==> config.mk <==
export PLATFORM = asap7
export DESIGN_NAME = rv32_mem_arbiter
export DESIGN_NICKNAME = d
export VERILOG_FILES = /design/src/rtl/rv32_mem_arbiter.sv
export SDC_FILE = /design/constraint.sdc
export NUM_CORES = 1
export LEC_CHECK = 0
export BUFFER_PORTS_ARGS = -buffer_cell BUFx2_ASAP7_75t_R
export CAP_MARGIN = 20
export CORE_UTILIZATION = 42
export CORNER = TC
export CTS_BUF_LIST = BUFx4_ASAP7_75t_R BUFx8_ASAP7_75t_R
export DETAILED_ROUTE_END_ITERATION = 10
export GPL_ROUTABILITY_DRIVEN = 0
export GPL_TIMING_DRIVEN = 0
export PLACE_DENSITY = 0.81
export RECOVER_POWER = 25
export SYNTH_ARGS = -nofsm -noshare
export SYNTH_HDL_FRONTEND = slang
export SYNTH_SLANG_ARGS = --single-unit
==> constraint.sdc <==
# times in ps, capacitances in fF
create_clock -name clk -period 210 [get_ports clk]
set_input_delay 31.5 -clock clk [delete_from_list [all_inputs] [get_ports clk]]
set_output_delay 31.5 -clock clk [all_outputs]
set_load 10 [all_outputs]
==> src/rtl/rv32_mem_arbiter.sv <==
// Shares one memory bus between instruction fetch and data load/store.
// Data has fixed priority, bounded by a starvation counter that eventually forces an instruction grant.
module rv32_mem_arbiter #(
  parameter int MAX_DATA_BURST = 4,
  parameter int COUNT_WIDTH    = 3
) (
  input  logic        clk,
  input  logic        reset_n,
  input  logic [31:0] instr_address_in,
  input  logic        instr_read_in,
  output logic [31:0] instr_read_value_out,
  output logic        instr_ready_out,
  input  logic [31:0] data_address_in,
  input  logic        data_read_in,
  input  logic [3:0]  data_write_mask_in,
  input  logic [31:0] data_write_value_in,
  output logic [31:0] data_read_value_out,
  output logic        data_ready_out,
  output logic [31:0] bus_address_out,
  output logic        bus_read_out,
  output logic [3:0]  bus_write_mask_out,
  output logic [31:0] bus_write_value_out,
  input  logic [31:0] bus_read_value_in,
  input  logic        bus_ready_in
);

  typedef enum logic [1:0] {
    IDLE  = 2'd0,
    INSTR = 2'd1,
    DATA  = 2'd2
  } state_t;

  localparam logic [COUNT_WIDTH-1:0] MAX_CNT = COUNT_WIDTH'(MAX_DATA_BURST);

  state_t                 state, state_nxt;
  logic [COUNT_WIDTH-1:0] count, count_nxt;
  logic [31:0]            address_nxt;
  logic                   read_nxt;
  logic [3:0]             mask_nxt;
  logic [31:0]            write_value_nxt;
  logic                   data_req;
  logic                   instr_req;
  logic                   instr_starved;

  assign data_req      = data_read_in | (|data_write_mask_in);
  assign instr_req     = instr_read_in;
  assign instr_starved = instr_req && (count == MAX_CNT);

  always_ff @(posedge clk) begin
    if (!reset_n) begin
      state               <= IDLE;
      count               <= '0;
      bus_address_out     <= '0;
      bus_read_out        <= 1'b0;
      bus_write_mask_out  <= '0;
      bus_write_value_out <= '0;
    end else begin
      state               <= state_nxt;
      count               <= count_nxt;
      bus_address_out     <= address_nxt;
      bus_read_out        <= read_nxt;
      bus_write_mask_out  <= mask_nxt;
      bus_write_value_out <= write_value_nxt;
    end
  end

  always_comb begin
    state_nxt       = state;
    count_nxt       = count;
    address_nxt     = bus_address_out;
    read_nxt        = bus_read_out;
    mask_nxt        = bus_write_mask_out;
    write_value_nxt = bus_write_value_out;
    case (state)
      IDLE: begin
        if (data_req && !instr_starved) begin
          state_nxt       = DATA;
          address_nxt     = data_address_in;
          read_nxt        = data_read_in;
          mask_nxt        = data_write_mask_in;
          write_value_nxt = data_write_value_in;
          // Count only grants that actually made a waiting fetch wait longer.
          if (!instr_req)
            count_nxt = '0;
          else if (count != MAX_CNT)
            count_nxt = count + COUNT_WIDTH'(1);
        end else if (instr_req) begin
          state_nxt   = INSTR;
          address_nxt = instr_address_in;
          read_nxt    = 1'b1;
          mask_nxt    = '0;
          count_nxt   = '0;
        end
      end
      INSTR, DATA: begin
        if (bus_ready_in) begin
          state_nxt = IDLE;
          read_nxt  = 1'b0;
          mask_nxt  = '0;
        end
      end
      default: state_nxt = IDLE;
    endcase
  end

  // Completion is forwarded in the same cycle the bus finishes.
  assign instr_ready_out      = (state == INSTR) && bus_ready_in;
  assign data_ready_out       = (state == DATA) && bus_ready_in;
  assign instr_read_value_out = bus_read_value_in;
  assign data_read_value_out  = bus_read_value_in;

endmodule

* Word level (Yosys, flattened, before mapping)
Index checks and enable logic that the tools add are counted.
Cells by class: add/subtract/negate cells 1, $mul 0, divide/modulo/power cells 0, order comparisons 0, equal/unequal tests 7, shift-type cells 0, mux-type cells 18, bitwise gates (word level) 1, reductions and logical operators 15
Operators with widths (number):
- 2-to-1 mux 32 bit | 2
- 2-to-1 mux 3 bit | 4
- 2-to-1 mux 4 bit | 3
- case mux 4 bit (2 select lines) | 1
- 2-to-1 mux 2 bit | 3
- != test 3 bit (second input constant) | 2
- AND reduction 2 bit | 3
- AND reduction 3 bit | 2
- logical AND 1 bit | 4
- case mux 2 bit (2 select lines) | 1
- nonzero test 2 bit | 2
- OR reduction 4 bit | 1
- adder 3 x 1 -> 3 bit (second input constant) | 1
- equality test 3 bit (second input constant) | 1
- 2-to-1 mux 1 bit | 3
- != test 3 x 2 -> 1 bit (second input constant) | 1
- equality test 2 x 1 -> 1 bit (second input constant) | 1
- equality test 2 bit (second input constant) | 1
- logical NOT 2 bit | 1
- != test 2 bit (second input constant) | 1
- case mux 1 bit (2 select lines) | 1
- OR reduction 2 bit | 1
- logical NOT 1 bit | 1
- bitwise OR 1 bit | 1
Word-level totals: register bits 74, bits in latches 0, bits in writable memories 0, ROM bits 0, bits of input ports 137, output and inout port bits 135, word-level logic and storage cells 48, memories kept 0

* Longest topological paths before layout
depth after elaboration 6, depth in mapped cells 7, gate-level depth less buffers 4

* Worst setup path after synthesis
No wires, ideal clock.
kind reg-to-reg, from register count[0], to register bus_write_value_out[11], setup time 6.8 ps, arrival 237.8 ps, data required time 203.2 ps, slack -34.6 ps, cell stages (with the launch flop) 7, path buffers 2, clock period less this slack 244.6 ps, cells stage by stage DFFHQNx1 -> AND2x2 -> AO32x1 -> BUFx6f -> BUFx3 -> OR3x1 -> OA211x2
On the way: cells in the longest elaborated chain, start to end 5
Ends and longest elaborated chain:
- start, declared | RTL line 36 | logic [COUNT_WIDTH-1:0] count, count_nxt;
- start signal, assigned | RTL line 59 | count <= count_nxt;
- equality test 3 bit | RTL line 47 | assign instr_starved = instr_req && (count == MAX_CNT);
- logical AND 1 bit | RTL line 47
- logical NOT 1 bit | RTL line 76 | if (data_req && !instr_starved) begin
- logical AND 1 bit | RTL line 76
- AND reduction 2 bit (no source line)
- end signal, assigned | RTL line 63 | bus_write_value_out <= write_value_nxt;
- end, declared | RTL line 22 | output logic [31:0] bus_write_value_out,
Every way passes these cells. A chain may end at the register's enable or synchronous reset.

* Worst setup path in the final report
from register state[0], to register bus_address_out[28]
On the way: cells in the longest elaborated chain, start to end 2
Ends and longest elaborated chain:
- start, declared | RTL line 35 | state_t state, state_nxt;
- start signal, assigned | RTL line 58 | state <= state_nxt;
- logical NOT 2 bit | RTL line 74 | case (state)
- AND reduction 2 bit (no source line)
- end signal, assigned | RTL line 60 | bus_address_out <= address_nxt;
- end, declared | RTL line 19 | output logic [31:0] bus_address_out,
Every way passes these cells.

==> flow_summary.yaml <==
logic_synthesis:
  ys_seq_area_frac: 0.389
  synth_ff_type: "DFFHQNx1"
  syn_inst: 480
  synth_top_cell_area_share: 0.389
  post-synth-top-count-cell: "BUFx2"
  syn_avg_cell_area_um2: 0.116
  yosys_warnings: 1
  synth_fp_nets: 617
  synth-async-reset-ratio: 0
  synth.top_cells.by_area: "DFFHQNx1 39%, OA21x2 13%, BUFx2 12%"
  synth_commonest_cells: "89 x BUFx2, 76 x INVx1, 74 x DFFHQNx1, 69 x OA21x2, 36 x AO21x1"
  yosys.area.top_type: "DFFHQNx1"
  synth_area_um2: 55.5
  synthDistinctLibCells: 21
  yosys_register_bits: 74
timing:
  hold_violations: 0
  setup_violations: 76
  relSlewSlack: 0.830
  tightest_slew_ps: 54.5
  setup_ws_ps: -33.1
  max_freq_mhz: 4110
  rsz0062_at_grt: "true"
  period_minus_slack_ps: 243
  slew_violations: 0
  fin_worst_skew_ps: 3.67
  post-route-period-util: 1.16
clock_tree:
  htree_levels: 3
  cts_root_buffer: "BUFx4"
  clock_latency_ps: 64
  clk_pin_slew_ps: 25
  clockBufferDepth: 2
  cts.sinks: 74
  cts_tree: "built"
  cts_made_buffers: 9
cells_and_area:
  n_fill_cell: 695
  regArea_um2: 21.6
  drive_gt1_frac: 0.691
  layout.cells.non_filler: 848
  syn_to_final_growth_pct: 47.3
  multiInputGateArea_um2: 23.7
  antennaDiodeCount: 0
  finalNetCount: 896
run_status:
  violations: "negative setup slack"
  outcome: "finished with violations"
critical_path:
  crit_required_ps: 262
  cp-start-kind: "flip-flop"
  r2r-start: "state[0]$_SDFFE_PN0P_"
  critPathKind: "reg2reg"
  path_max_fanout: 5
  startpoint: "state[0]$_SDFFE_PN0P_"
  endpoint_kind: "flip-flop"
  crit_arrival_ps: 295
detailed_routing:
  m3WireLength_um: 694
  ant_nets: 0
  drt_pass1_iterations: 4
  wl_m4_um: 232
  drt-m2-wl_um: 536
  drt_wl_total_um: 1610
  drcViolationCount: 0
  drt_iter0_drc: 89
  wl_per_cell_um: 1.90
  via_count: 5402
  viasPerCell: 6.37
power:
  swShare: 0.390
  power_density_nw_per_um2: 15900
  clockPowerShare: 0.204
  leakage_nw: 76.8
  pwr-share-seq: 0.365
  switching_power_uw: 507
  peakVddDrop_mv: 5.16
  pwr-share-comb: 0.431
  p_int_uw: 792
  finalPower_mw: 1.30
die:
  fp.dieArea_um2: 182
  core_area_um2: 130
  start_util: 0.427
  core.rowCount: 42
  num_io_pins: 272
  die_x_um: 13.5
  die_y_um: 13.5
global_routing:
  overflow: 0
  grt_pass1_vias: 5286
  grt_first_pass_wirelength_um: 2410
  grt_use_total: 0.104
  grt_start_max_net_pins: 14
placement:
  io_buffer_count: 237
  dp_cells: 801
  hpwl_um: 1240
worst_hold_path:
  min_from: "data_address_in[14]"
  min_path_type: "in2reg"
flow_run:
  max-cap-violations: 0
==> power groups by stage <==
stage / Clock, mW / Combinational (mW) / Sequential [mW]
2_1_floorplan: 0 / 0.406 / 0.490
3_3_place_gp: 0 / 0.520 / 0.491
3_5_place_dp: 0 / 0.524 / 0.491
4_1_cts: 0.268 / 0.549 / 0.474
5_1_grt: 0.281 / 0.576 / 0.475
6_report: 0.265 / 0.560 / 0.474
==> per-stage QoR <==
stage	instance area, um2	TNS (ps)	setup slack [ps]	utilization	hold slack [ps]
final	81.7	-1811	-33.1	0.629	5.02
after global routing	81.7	-2186	-38.4	0.629	0.0102
after CTS	80.7	-1763	-30.7	0.621	0.829
after detailed placement	75.6	-3556	-55.4	0.582	63.6
after global placement	75.6	-3462	-53.7	0.582	63.7
after floorplan	55.9	-1287	-24.2	-	41.9
==> metal layers <==
layer  share of wire  global-route usage  up-vias
M1                 -                   -     2082
M2              0.33               0.210     2674
M3              0.43               0.189      481
M4              0.14              0.0596      165
M5             0.091              0.0600        0
M6                 0                   0        0
M7                 0                   0        -
==> registers in the layout, indices dropped and copies added, names as in the netlist <==
signal               count
state                    2
bus_read_out             1
bus_address_out         32
bus_write_value_out     32
bus_write_mask_out       4
count                    3
==> critical path: stages (launching register included) <==
cell and delay [ps]:
DFFHQNx2 71, BUFx3 27, AND2x4 22, OA21x2 37, BUFx3 29, OA21x2 22
OA21x2 21
==> cell families (layout without fill, tap and decap cells) <==
family / after synthesis / count (layout) / share of synthesized area
AO/OA/AOI/OAI: 150 / 151 / 0.281
buffers and inverters: 172 / 454 / 0.193
flip-flops: 74 / 74 / 0.389
AND/OR/NAND/NOR: 84 / 85 / 0.136
==> cell type report <==
class                      instances  share of cell area
timing repair buffer             267               0.255
sequential                        74               0.264
inverter                          76              0.0412
clock inverter                     6             0.00607
multi-input combinational        236               0.290
clock buffer                      10              0.0134
buffer                            95               0.100
tap                               84              0.0300
==> worst paths after layout <==
path                                         to  slack (ps)  cells after the start
max            bus_address_out[28]$_SDFFE_PN0P_         -33                      6
max reg2reg    bus_address_out[28]$_SDFFE_PN0P_         -33                      6
min            bus_address_out[14]$_SDFFE_PN0P_           5                      3
min reg2reg  bus_write_mask_out[1]$_SDFFE_PN0P_          64                      2
==> layout by cell type, fill, tap and decap left out, types with 4 or more instances in the layout <==
cell,count
INVx1,73
AO21x1,36
DFFHQNx1,73
OA21x2,70
AND2x4,4
BUFx4,9
OR3x1,33
AO32x1,6
BUFx2,288
AND2x2,33
OA211x2,35
BUFx3,52
AND3x1,4
BUFx6f,20
INVx2,5
==> timing repair <==
action / in CTS / in global routing
setup endpoints to repair: 76 / 102
hold endpoints to repair: 4 / 2
setup buffers: 18 / 1
pin swaps: 34 / 8
resized for setup: 44 / 39
gates cloned: 8 / 0
hold buffers: 4 / 2
(Power assumes the default switching activity.)
